## src/rtl/cpu_pkg.sv

```systemverilog
// Shared CPU-core constants: state encodings for the return-address push sequencer
// and stack accounting constants used by the control FSM.
// Latency: n/a (package). Backpressure: n/a (package).
//
// Contents:
//   PUSH_ST_*         2-bit state encodings for pc_stack_push
//   STACK_PUSH_BYTES  bytes written per return-address push
//   stack_sub()       modulo-2^16 stack pointer decrement helper
package cpu_pkg;

    // pc_stack_push sequencer states (2-bit encoding kept stable for legacy decode)
    localparam logic [1:0] PUSH_ST_IDLE    = 2'd0;
    localparam logic [1:0] PUSH_ST_PUSH_HI = 2'd1;
    localparam logic [1:0] PUSH_ST_PUSH_LO = 2'd2;
    localparam logic [1:0] PUSH_ST_DONE    = 2'd3;

    // A return-address push always writes two bytes; the control FSM uses this
    // to account for the memory cycles a CALL/RST/interrupt entry consumes.
    localparam int STACK_PUSH_BYTES = 2;

    // Stack pointer minus a small offset; wraps silently at 2^16.
    function automatic logic [15:0] stack_sub(input logic [15:0] sp, input logic [1:0] n);
        return sp - {14'd0, n};
    endfunction

endpackage

```

## src/rtl/pc_stack_push.sv

```systemverilog
// Return-address push: latches ret_addr/sp_in on start, writes hi byte at SP-1 then lo byte at SP-2, returns SP-2.
// Latency: done/sp_load pulse 3 cycles after the start edge with no wait states; +1 cycle per stalled write cycle.
// Backpressure: mem_ready low holds the presented write stable; start is accepted only in IDLE.
//
// Ports:
//   clock, reset      system clock; synchronous active-high reset
//   start             push request, sampled only in IDLE
//   ret_addr, sp_in   return address and current SP, latched on an accepted start
//   mem_ready         memory accepts the write presented this cycle
//   mem_addr/mem_wdata/mem_we  byte write bus (address/data are 0 when not writing)
//   busy              high in every state except IDLE
//   done, sp_load     coincident one-cycle pulses at completion
//   sp_out            latched SP minus 2 while sp_load is high, else 0
module pc_stack_push
    import cpu_pkg::*;
(
    input  logic        clock,
    input  logic        reset,
    input  logic        start,
    input  logic [15:0] ret_addr,
    input  logic [15:0] sp_in,
    input  logic        mem_ready,
    output logic [15:0] mem_addr,
    output logic [7:0]  mem_wdata,
    output logic        mem_we,
    output logic        busy,
    output logic        done,
    output logic        sp_load,
    output logic [15:0] sp_out
);

    logic [1:0]  state_q;
    logic [15:0] addr_q;
    logic [15:0] sp_q;

    // Local subtractors on the latched SP; wraparound is intended (0x0000 -> 0xFFFF).
    logic [15:0] sp_m1;
    logic [15:0] sp_m2;

    assign sp_m1 = stack_sub(sp_q, 2'd1);
    assign sp_m2 = stack_sub(sp_q, 2'd2);

    // State and operand registers. Reset wins over start at the same edge and
    // aborts any push in flight; a byte already accepted by memory stays written.
    always_ff @(posedge clock) begin
        if (reset) begin
            state_q <= PUSH_ST_IDLE;
            addr_q  <= '0;
            sp_q    <= '0;
        end else begin
            case (state_q)
                PUSH_ST_IDLE: begin
                    if (start) begin
                        addr_q  <= ret_addr;
                        sp_q    <= sp_in;
                        state_q <= PUSH_ST_PUSH_HI;
                    end
                end
                PUSH_ST_PUSH_HI: begin
                    if (mem_ready) begin
                        state_q <= PUSH_ST_PUSH_LO;
                    end
                end
                PUSH_ST_PUSH_LO: begin
                    if (mem_ready) begin
                        state_q <= PUSH_ST_DONE;
                    end
                end
                default: begin
                    // DONE always returns to IDLE; a start seen here is dropped.
                    state_q <= PUSH_ST_IDLE;
                end
            endcase
        end
    end

    // Output decode depends only on registered state, so no input reaches an
    // output combinationally and the write stays stable across a stall.
    always_comb begin
        mem_addr  = '0;
        mem_wdata = '0;
        mem_we    = 1'b0;
        busy      = 1'b0;
        done      = 1'b0;
        sp_load   = 1'b0;
        sp_out    = '0;
        case (state_q)
            PUSH_ST_IDLE: begin
                busy = 1'b0;
            end
            PUSH_ST_PUSH_HI: begin
                busy      = 1'b1;
                mem_we    = 1'b1;
                mem_addr  = sp_m1;
                mem_wdata = addr_q[15:8];
            end
            PUSH_ST_PUSH_LO: begin
                busy      = 1'b1;
                mem_we    = 1'b1;
                mem_addr  = sp_m2;
                mem_wdata = addr_q[7:0];
            end
            default: begin
                busy    = 1'b1;
                done    = 1'b1;
                sp_load = 1'b1;
                sp_out  = sp_m2;
            end
        endcase
    end

endmodule

```

## config.mk

```make
export PLATFORM = asap7
export DESIGN_NAME = pc_stack_push
export DESIGN_NICKNAME = d
export VERILOG_FILES = /design/src/rtl/cpu_pkg.sv /design/src/rtl/pc_stack_push.sv
export SDC_FILE = /design/constraint.sdc
export NUM_CORES = 1
export LEC_CHECK = 0
export BUFFER_PORTS_ARGS = -buffer_cell BUFx2_ASAP7_75t_R
export CORE_AREA = 1 1 11.4 14.2
export CORNER = TC
export CTS_CLUSTER_DIAMETER = 10
export DETAILED_ROUTE_END_ITERATION = 8
export DIE_AREA = 0 0 12.4 15.2
export SLEW_MARGIN = 20
export SYNTH_ARGS = -nofsm -noshare
export SYNTH_HDL_FRONTEND = slang
export SYNTH_SLANG_ARGS = --single-unit
export TNS_END_PERCENT = 5
```

## constraint.sdc

```tcl
# times in ps, capacitances in fF
create_clock -name clock -period 470 [get_ports clock]
set_input_delay 47 -clock clock [delete_from_list [all_inputs] [get_ports clock]]
set_output_delay 47 -clock clock [all_outputs]
set_load 3 [all_outputs]
```

# Yosys cells after proc, flatten, opt, wreduce, memory -nomap -nowiden
# Index checks and enable logic that the tools add are counted.
[totals]
inputBits = 36
rom_bits = 0
memories = 0
regBits = 34
ramBits = 0
latch_bits = 0
word_cells = 25
[classes]
n_eq_ne = 5
n_addsub = 2
n_mux = 10
div_mod_pow = 0
reduce_logical = 5
bitwise = 0
order_cmp = 0
multipliers = 0
shift = 0
[op_table]
columns = ["operator", "count"]
rows = [
  ["case mux 16 bit (2 select lines)", 1],
  ["two-way mux 16 bit", 1],
  ["case mux 8 bit (2 select lines)", 1],
  ["subtractor 16 x 1 -> 16 bit (second input constant)", 1],
  ["subtractor 16 x 2 -> 16 bit (second input constant)", 1],
  ["two-way mux 2 bit", 3],
  ["inequality test 2 bit (second input constant)", 3],
  ["case mux 2 bit (3 select lines)", 1],
  ["two-way mux 1 bit", 3],
  ["AND reduction 3 bit", 1],
  ["OR reduction 3 bit", 1],
  ["equality test 2 x 1 -> 1 bit (second input constant)", 1],
  ["equality test 2 bit (second input constant)", 1],
  ["logical NOT 2 bit", 1],
  ["AND reduction 2 bit", 1],
  ["OR reduction 2 bit", 1],
]

# Depth between registers and ports, before layout
# Gate-level depths: netlist of run 1.
[depth]
word_depth = 3
ltp_mapped = 7
ltp_nobuf = 5

# Least setup slack after synthesis of run 1
# OpenSTA, ideal clock, no wires.
[synth_timing]
path_kind = "reg2out"
startpoint = "reg sp_q[3]"
endpoint = "out mem_addr[14]"
required_time_ps = 423.0
stages_incl_launch_ff = 7
t_arrival_ps = 268.2
path_slack_ps = 154.8
cell_sequence = "DFFHQNx1 -> AND4x2 -> AND3x2 -> BUFx6f -> AND4x1 -> XNOR2x2 -> AO22x2"
[synth_between]
elab_chain_cells = 2
word_cells_on_any_way = 3
cone_classes = "2 x add/sub; 1 x mux"
[synth_rtl]
columns = ["element", "line_no", "rtl"]
rows = [
  ["start, declared", "pc_stack_push.sv:34", "logic [15:0] sp_q;"],
  ["start signal, assigned", "pc_stack_push.sv:55", "sp_q <= sp_in;"],
  ["subtractor 16 x 2 -> 16 bit or subtractor 16 x 1 -> 16 bit (tied branches)", "cpu_pkg.sv:23", "return sp - {14'd0, n};"],
  ["case mux 16 bit (2 select lines) *", "pc_stack_push.sv:87", "case (state_q)"],
  ["end, declared", "pc_stack_push.sv:23", "output logic [15:0] mem_addr,"],
]
# Mark *: on every way between the ends. The rest lies on a longest branch, timed or not.

# Worst setup path after layout of run 1
[layout_timing]
startpoint = "reg sp_q[1]"
endpoint = "out mem_addr[14]"
# The elaborated chain is that of the path after synthesis.

==> run summary, run 1 <==
Status = complete, no violations
Max-cap violations = 0
Inst Count DP = 398
CTS tree = built
Global route hottest layer = M2
Vias per cell = 6.03
Count leader, synth = NAND2x1
Worst-path clk slew = 23 ps
CTS Hold Bufs = 0
Gp weighted congestion = 0.527
Register area = 9.91 um2
Final worst slack = 38.8 ps
Total wire length = 735 um
Layout cell share with drive strength beyond 1 = 0.587
Yosys top cell area share = 0.302
Root Buffer Master = BUFx4
N_diodes = 0
Cell taking the most area after synthesis = DFFHQNx1
Final setup TNS = 0 ps
Worst setup SP type = flop
Postcts setup bufs = 0
Area of the multi-input gates = 20.3 um2
Post-Syn Nets = 287
CTS Buf Count = 5
M4 Usage GRT = 0.0197
Area grow syn2layout = 21.5%
Pwr dens = 6820 nW/um2
Hold/Removal Path Class = in -> reg
First-pass GRT wire length = 1.17 mm
Clock latency on the worst-skew pair = 55 ps
Normalized max-slew margin = 0.411
Setup WS pre-CTS = 101 ps
Worst Setup End Kind = output port
Post-CTS Resized = 0
Detailed placer's ending HPWL = 574 um
Drt first pass iters = 4
Count of state elements after synthesis = 34
DRT antenna net count = 0
Gr usage total = 0.0478
Slew Viols, Final = 0
Post-route insts no fill = 406
Post-synth cell types = 28
Number of port buffers = 79
Post-synth top cells = NAND2x1 (41), DFFHQNx1 (34), OA211x2 (33)
Worst Clk Skew = 3.07 ps
Period utilization = 0.917
Final Hold Viols = 0
Measured slew at the worst slew-check pin = 189 ps
DRT iter0 DRCs = 53
NumNets Final = 345
Worst Path Arrival = 384 ps
# fillers = 633
Top Ports = 80
Gr ovfl total = 0
Vias in the first global route = 2373
Prevailing post-synth register cell = DFFHQNx1
Mapped cell area = 32.9 um2
Fmax = 2.32 GHz
Lkg Pwr = 33.9 nW
# clock sinks = 34
GR Util M2 = 0.102
Final setup fails = 0
DR vias = 2449
Post-synthesis sequential area ratio = 0.302
Die height = 15.2 um
Post-route minimum period = 431 ps
RSZ-0062 raised after global routing = false
Initial core utilization = 0.245
Routing usage on M3 = 0.0890
Core area = 134 um2
Post-synthesis async set-or-reset flop share = 0
Pwr Total = 0.000272 W
Die area = 188 um2
Peak supply drop = 1.57 mV
Critical Path RT = 423 ps
Post-Synthesis Cells = 251
Synthesis Warnings = 1
Syn Area/Cell = 0.131 um2
DR DRC count = 0
Max FO, Critical Path = 11
Routed wire length per instance = 1.81 um
Largest net degree at the start of global routing = 35
Clk buf depth = 2
Rows = 48
Kind of critical path = reg -> out
Die X = 12.4 um
Largest cells by area after synthesis = DFFHQNx1 (30%), OA211x2 (12%), NAND2x1 (11%)
H-tree depth = 2
layout make-up:
type,instances,area share
Multi-Input combinational cell,181,0.507
Sequential cell,34,0.248
Timing Repair Buffer,80,0.148
Tap cell,96,0.0701
Clock buffer,5,0.0128
Inverter,7,0.00767
Clock inverter,3,0.00621
cells by family (layout without fill, tap and decap cells):
group | after synthesis | after routing | share of synthesized area
AND/OR/NAND/NOR | 92 | 92 | 0.260
flip-flops | 34 | 34 | 0.302
AO/OA/AOI/OAI | 66 | 66 | 0.244
buffers and inverters | 36 | 95 | 0.0821
XOR/XNOR | 23 | 23 | 0.112
cell usage in the layout, fill, tap and decap left out, drive strengths merged:
| cell | synthesis | layout |
|---|---|---|
| BUF | 29 | 85 |
| NAND2 | 41 | 41 |
| DFFHQN | 34 | 34 |
| OA211 | 33 | 33 |
| AND2 | 23 | 23 |
| XNOR2 | 22 | 22 |
| AO22 | 11 | 11 |
| INV | 7 | 10 |
| AND4 | 9 | 9 |
| AND3 | 9 | 9 |
| OAI22 | 8 | 8 |
| AO21 | 5 | 5 |
| OA21 | 4 | 4 |
| NOR2 | 3 | 3 |
| AND5 | 3 | 3 |
| OR3 | 2 | 2 |
| AOI21 | 2 | 2 |
| OAI21 | 2 | 2 |
| NAND3 | 1 | 1 |
| AO221 | 1 | 1 |
| XOR2 | 1 | 1 |
| OR2 | 1 | 1 |
layer usage:
metal  routed length [um]  share of wire
M6                      0              0
M5                     47          0.064
M2                    285           0.39
M3                    332           0.45
M7                      0              0
M4                     69          0.094
through the flow:
step | hold WS (ps) | utilization | area (um2)
floorplan | 57.7 | - | 32.9
finish | 16.4 | 0.297 | 39.9
global placement | 77.8 | 0.292 | 39.2
CTS | 14.5 | 0.297 | 39.9
global route | 12.8 | 0.297 | 39.9
detailed placement | 78.4 | 0.292 | 39.2
power by group:
part / leakage [nW] / switching [W] / internal [W]
clock network: 0.878 / 0.0000326 / 0.0000223
registers: 7.69 / 0.0000145 / 0.0000971
logic: 25.3 / 0.0000479 / 0.0000577
total: 33.9 / 0.0000950 / 0.000177
state kept, by name, summed over array words and instances, names as in the netlist:
name / count
state_q: 2
sp_q: 16
addr_q: 16
path summary, 6_finish.rpt:
check | start | endpoint | slack [ps] | cells past startpoint
hold / removal | mem_ready | state_q[0] | 16 | 2
setup / recovery | sp_q[1] | mem_addr[14] | 39 | 6
setup reg to reg | state_q[1] | sp_q[11] | 157 | 5
hold reg to reg | state_q[1] | state_q[0] | 85 | 1
worst max-delay path, cell delays in order, from the launching register on:
cell and delay, ps:
DFFHQNx1 87, AND4x2 60, AND3x2 48, AND5x1 47, XNOR2x2 36, AO22x2 25
BUFx2 23
No activity file was read; power rests on OpenSTA's default activity.
==> inputs of run 2 (changes only) <==
--- a/config.mk
+++ b/config.mk
@@ -11,6 +11,7 @@
 export CTS_CLUSTER_DIAMETER = 10
 export DETAILED_ROUTE_END_ITERATION = 8
 export DIE_AREA = 0 0 12.4 15.2
+export GPL_TIMING_DRIVEN = 0
 export SLEW_MARGIN = 20
 export SYNTH_ARGS = -nofsm -noshare
 export SYNTH_HDL_FRONTEND = slang
==> run 2 against run 1 <==
Clock skew grew 0.66 ps. Clock-buffer cell count rose by 3. Highest routed layer unchanged. Clock power rose by 51%. Critical endpoint unchanged. Global-route usage rose by 0.35 points.
==> run summary, run 2 (synthesized netlist as in run 1, its figures left out) <==
Status = complete, no violations
Worst Setup End Kind = output port
DRT iter0 DRCs = 47
Detailed placer's ending HPWL = 647 um
Vias per cell = 5.92
H-tree depth = 2
Period utilization = 0.868
Worst Path Arrival = 361 ps
First-pass GRT wire length = 1.24 mm
Most frequent cells in the layout = BUFx2 (101), NAND2x1 (41), DFFHQNx1 (34), OA211x2 (33), AND2x2 (23)
Switch Pwr = 0.0000950 W
CP cell instances = AND4x2, AND3x2, BUFx6f, AND4x1, XNOR2x2, AO22x2, BUFx2
Critical Path RT = 423 ps
DR DRC count = 0
Routed wire length per instance = 1.81 um
Reg-to-reg startpoint = state_q[1]
Fmax = 2.45 GHz
Lkg Pwr = 37.9 nW
Slew Viols, Final = 0
Max-cap violations = 0
Worst setup SP type = flop
Peak supply drop = 2.00 mV
Clk buf depth = 2
Final setup TNS = 0 ps
Measured slew at the worst slew-check pin = 68.9 ps
Final setup fails = 0
Switching share of total power = 0.307
Hold/Removal Path Class = in -> reg
Worst-path clk slew = 23 ps
R2r worst-path depth = 7
Reg-to-reg setup timing slack = 222 ps
NumNets Final = 373
CP max-delay cell = DFFHQNx1
CTS tree = built
Post-CTS Resized = 0
Hold Startpoint = mem_ready
Die height = 15.2 um
FF-to-FF End = addr_q[2]
Largest net degree at the start of global routing = 12
Top flop regs = addr_q (16), sp_q (16), state_q (2)
Clock share of power = 0.269
Total wire length = 786 um
Postcts setup bufs = 0
Post-route insts no fill = 434
Slowest cell delay on critical path = 75 ps
Internal Pwr Total = 0.000214 W
Number of port buffers = 79
DRT antenna net count = 0
Rows = 48
Vias in the first global route = 2556
Drt first pass iters = 2
Die X = 12.4 um
Gr ovfl total = 0
Die area = 188 um2
Pwr dens = 7240 nW/um2
Final Hold Viols = 0
Combinational share of power = 0.392
Post-route minimum period = 408 ps
Flop pwr share = 0.339
CTS Buf Count = 5
Max FO, Critical Path = 10
Layout cell share with drive strength beyond 1 = 0.621
CTS Hold Bufs = 0
Worst Clk Skew = 3.73 ps
N_diodes = 0
Gp weighted congestion = 0.513
Core area = 134 um2
Initial core utilization = 0.245
Top Ports = 80
RSZ-0062 raised after global routing = false
Inst Count DP = 426
DR vias = 2569
Kind of critical path = reg -> out
Area grow syn2layout = 29.9%
# clock sinks = 34
Hold EP = state_q[0]
Normalized max-slew margin = 0.785
Clock latency on the worst-skew pair = 56 ps
Gr usage total = 0.0513
WHS Path Cells = 2
Root Buffer Master = BUFx4
Most common cell after layout, fill and taps aside = BUFx2
[run 2: how the worst max path moves through the flow]
stage / startpoint / slack (ps) / endpoint / depth (start not counted)
after floorplan: sp_q[3] / 155 / mem_addr[14] / 6
after global placement: sp_q[4] / 126 / mem_addr[10] / 7
after detailed placement: sp_q[4] / 123 / mem_addr[14] / 7
after CTS: sp_q[4] / 59 / mem_addr[14] / 7
after global routing: sp_q[4] / 49 / mem_addr[14] / 7
final: sp_q[4] / 62 / mem_addr[14] / 7
[run 2: cell type report]
class / count / area (um2)
Sequential cell: 34 / 9.91
Buffer: 29 / 2.39
Multi-Input combinational cell: 181 / 20.3
Inverter: 7 / 0.306
Clock buffer: 8 / 1.27
Timing Repair Buffer: 79 / 5.76
Tap cell: 96 / 2.80
Fill cell: 682 / 91.7
[run 2: layer usage]
metal  routed length (um)  share of wire  up-vias  global-route usage
M4                     73          0.093       43              0.0212
M7                      0              0        -                   0
M2                    298           0.38     1353               0.108
M3                    367           0.47      126              0.0990
M1                      -              -     1047                   -
M6                      0              0        0                   0
M5                     47          0.060        0              0.0235
[run 2: power groups by stage]
stage	registers, W	clock network [W]	logic [W]
2_1_floorplan	0.000107	0	0.0000991
3_3_place_gp	0.000108	0	0.000121
3_5_place_dp	0.000108	0	0.000122
4_1_cts	0.000105	0.0000846	0.000122
5_1_grt	0.000105	0.0000872	0.000128
6_report	0.000105	0.0000832	0.000121
[run 2: per-stage QoR]
step	area, um2	total power, W	utilization	hold WS [ps]	worst slack, ps
5_1_grt	42.7	0.000320	0.318	14.0	49.0
3_5_place_dp	41.4	0.000230	0.308	78.2	123
4_1_cts	42.7	0.000312	0.318	14.9	59.2
2_1_floorplan	32.9	0.000206	-	57.7	155
3_3_place_gp	41.4	0.000229	0.308	78.0	126
6_report	42.7	0.000309	0.318	15.3	61.9
[run 2: critical path, delay by kind of cell (launching register included)]
kind | cells | cell delay (ps)
xor+xnor | 1 | 38
simple gates | 3 | 120
buf+inv | 2 | 45
compound gates | 1 | 26
flops | 1 | 75
==> inputs of run 3 (changes only) <==
--- a/config.mk
+++ b/config.mk
@@ -12,6 +12,7 @@
 export DETAILED_ROUTE_END_ITERATION = 8
 export DIE_AREA = 0 0 12.4 15.2
 export GPL_TIMING_DRIVEN = 0
+export PLACE_DENSITY = 0.57
 export SLEW_MARGIN = 20
 export SYNTH_ARGS = -nofsm -noshare
 export SYNTH_HDL_FRONTEND = slang
==> run 3 against run 2 <==
Hold slack improved by 2.2 ps. Final area is 0.85% lower. Fmax is 0.41% higher. Setup slack better by 1.7 ps. Clock-buffer cell count did not move. Largest power group unchanged. Critical path type unchanged. Critical endpoint unchanged.
==> run summary, run 3 (synthesized netlist as in run 1, its figures left out) <==
CTS Hold Bufs = 0
Clock share of power = 0.218
Register area = 9.91 um2
Top flop regs = addr_q (16), sp_q (16), state_q (2)
Gr ovfl total = 0
Rows = 48
Slowest cell delay on critical path = 75 ps
Hold/Removal Path Class = in -> reg
Worst Clk Skew = 2.74 ps
DP Area = 41.4 um2
Detailed placer's ending HPWL = 641 um
DR DRC count = 0
Internal Pwr Total = 0.000195 W
Worst setup SP type = flop
Drt first pass iters = 4
Routed wire length per instance = 1.81 um
CTS Buf Count = 5
Final setup fails = 0
Number of port buffers = 79
Switching share of total power = 0.324
Most common cell after layout, fill and taps aside = BUFx2
DRT antenna net count = 0
Worst Setup End Kind = output port
Die X = 12.4 um
CP max-delay cell = DFFHQNx1
Reg-to-reg setup timing slack = 223 ps
Worst Path Arrival = 359 ps
Critical Path RT = 423 ps
Post-CTS Resized = 0
WHS Path Cells = 2
Hold Startpoint = mem_ready
Flop pwr share = 0.364
FF-to-FF End = addr_q[5]
Combinational share of power = 0.419
Vias per cell = 5.88
Clock latency on the worst-skew pair = 55 ps
Root Buffer Master = BUFx4
Layout cell share with drive strength beyond 1 = 0.621
Die area = 188 um2
Die height = 15.2 um
Period utilization = 0.865
Measured slew at the worst slew-check pin = 68.2 ps
Lkg Pwr = 37.2 nW
Final worst slack = 63.6 ps
Pwr dens = 6820 nW/um2
Total wire length = 786 um
# fillers = 693
Clk buf depth = 2
Normalized max-slew margin = 0.787
Core area = 134 um2
First-pass GRT wire length = 1.23 mm
Peak supply drop = 1.73 mV
Status = complete, no violations
NumNets Final = 373
Final setup TNS = 0 ps
Slew Viols, Final = 0
Routing usage on M3 = 0.0994
Area of the multi-input gates = 20.3 um2
Gp weighted congestion = 0.520
RSZ-0062 raised after global routing = false
Kind of critical path = reg -> out
Switch Pwr = 0.0000934 W
Max FO, Critical Path = 10
CTS tree = built
H-tree depth = 2
Hold EP = state_q[0]
Most frequent cells in the layout = BUFx2 (102), NAND2x1 (41), DFFHQNx1 (34), OA211x2 (33), AND2x2 (23)
Largest net degree at the start of global routing = 12
Hold WS = 17.5 ps
Global route hottest layer = M2
R2r worst-path depth = 7
Area grow syn2layout = 28.8%
DR vias = 2554
DRT iter0 DRCs = 71
Top Ports = 80
M4 Usage GRT = 0.0236
Final Hold Viols = 0
# clock sinks = 34
CP cell instances = AND4x2, AND3x2, BUFx6f, AND4x1, XNOR2x2, AO22x2, BUFx2
Max-cap violations = 0
Initial core utilization = 0.245
N_diodes = 0
Final instance area = 42.3 um2
Reg-to-reg startpoint = state_q[1]
Gr usage total = 0.0519
GR Util M2 = 0.105
Post-route minimum period = 406 ps
Setup WS pre-CTS = 124 ps
Fmax = 2.46 GHz
Vias in the first global route = 2536
Worst-path clk slew = 21 ps
Postcts setup bufs = 0
[run 3: cell types whose count changed in the layout (fill, tap and decap cells not counted)]
cell,change
BUFx2,+1
BUFx24,-1
[run 3: how the worst max path moves through the flow]
| stage | endpoint | startpoint | slack (ps) |
|---|---|---|---|
| 3_3_place_gp | mem_addr[10] | sp_q[4] | 125 |
| 5_1_grt | mem_addr[14] | sp_q[4] | 50 |
| 6_report | mem_addr[14] | sp_q[4] | 64 |
| 3_5_place_dp | mem_addr[14] | sp_q[4] | 124 |
| 2_1_floorplan | mem_addr[14] | sp_q[3] | 155 |
| 4_1_cts | mem_addr[14] | sp_q[4] | 61 |
[run 3: power by group through the flow]
stage,Sequential [W],Combinational [W],Clock [W]
2_1_floorplan,0.000107,0.0000991,0
3_3_place_gp,0.000108,0.000121,0
3_5_place_dp,0.000109,0.000122,0
4_1_cts,0.000105,0.000122,0.0000643
5_1_grt,0.000106,0.000127,0.0000670
6_report,0.000105,0.000121,0.0000628
[run 3: per-layer routing]
| layer | vias up | part of all wire | routed length, um |
|---|---|---|---|
| M7 | - | 0 | 0 |
| M6 | 0 | 0 | 0 |
| M5 | 0 | 0.069 | 54 |
| M4 | 42 | 0.10 | 79 |
| M3 | 133 | 0.46 | 358 |
| M2 | 1332 | 0.37 | 293 |
| M1 | 1047 | - | - |
[run 3: metrics by stage]
| stage | total power (W) | utilization | std cells |
|---|---|---|---|
| after global routing | 0.000300 | 0.315 | 434 |
| after detailed placement | 0.000230 | 0.308 | 426 |
| after CTS | 0.000291 | 0.315 | 434 |
| after floorplan | 0.000206 | - | 251 |
| after global placement | 0.000229 | 0.308 | 426 |
| final | 0.000289 | 0.315 | 434 |
[run 3: area by class of cell]
| cell class | count | area share |
|---|---|---|
| buffer | 29 | 0.0565 |
| clock buffer | 8 | 0.0214 |
| inverter | 7 | 0.00723 |
| multi-input combinational | 181 | 0.478 |
| sequential | 34 | 0.234 |
| tap | 96 | 0.0661 |
| timing repair buffer | 79 | 0.136 |
[run 3: worst max-delay path, delay by kind of cell, from the launching register on]
kind                      cells  cell delay [ps]
DFF                           1               75
and+or+nand+nor               3              120
buffers and inverters         2               45
xor gates and xnor gates      1               38
AOI/OAI and AO/OA             1               26
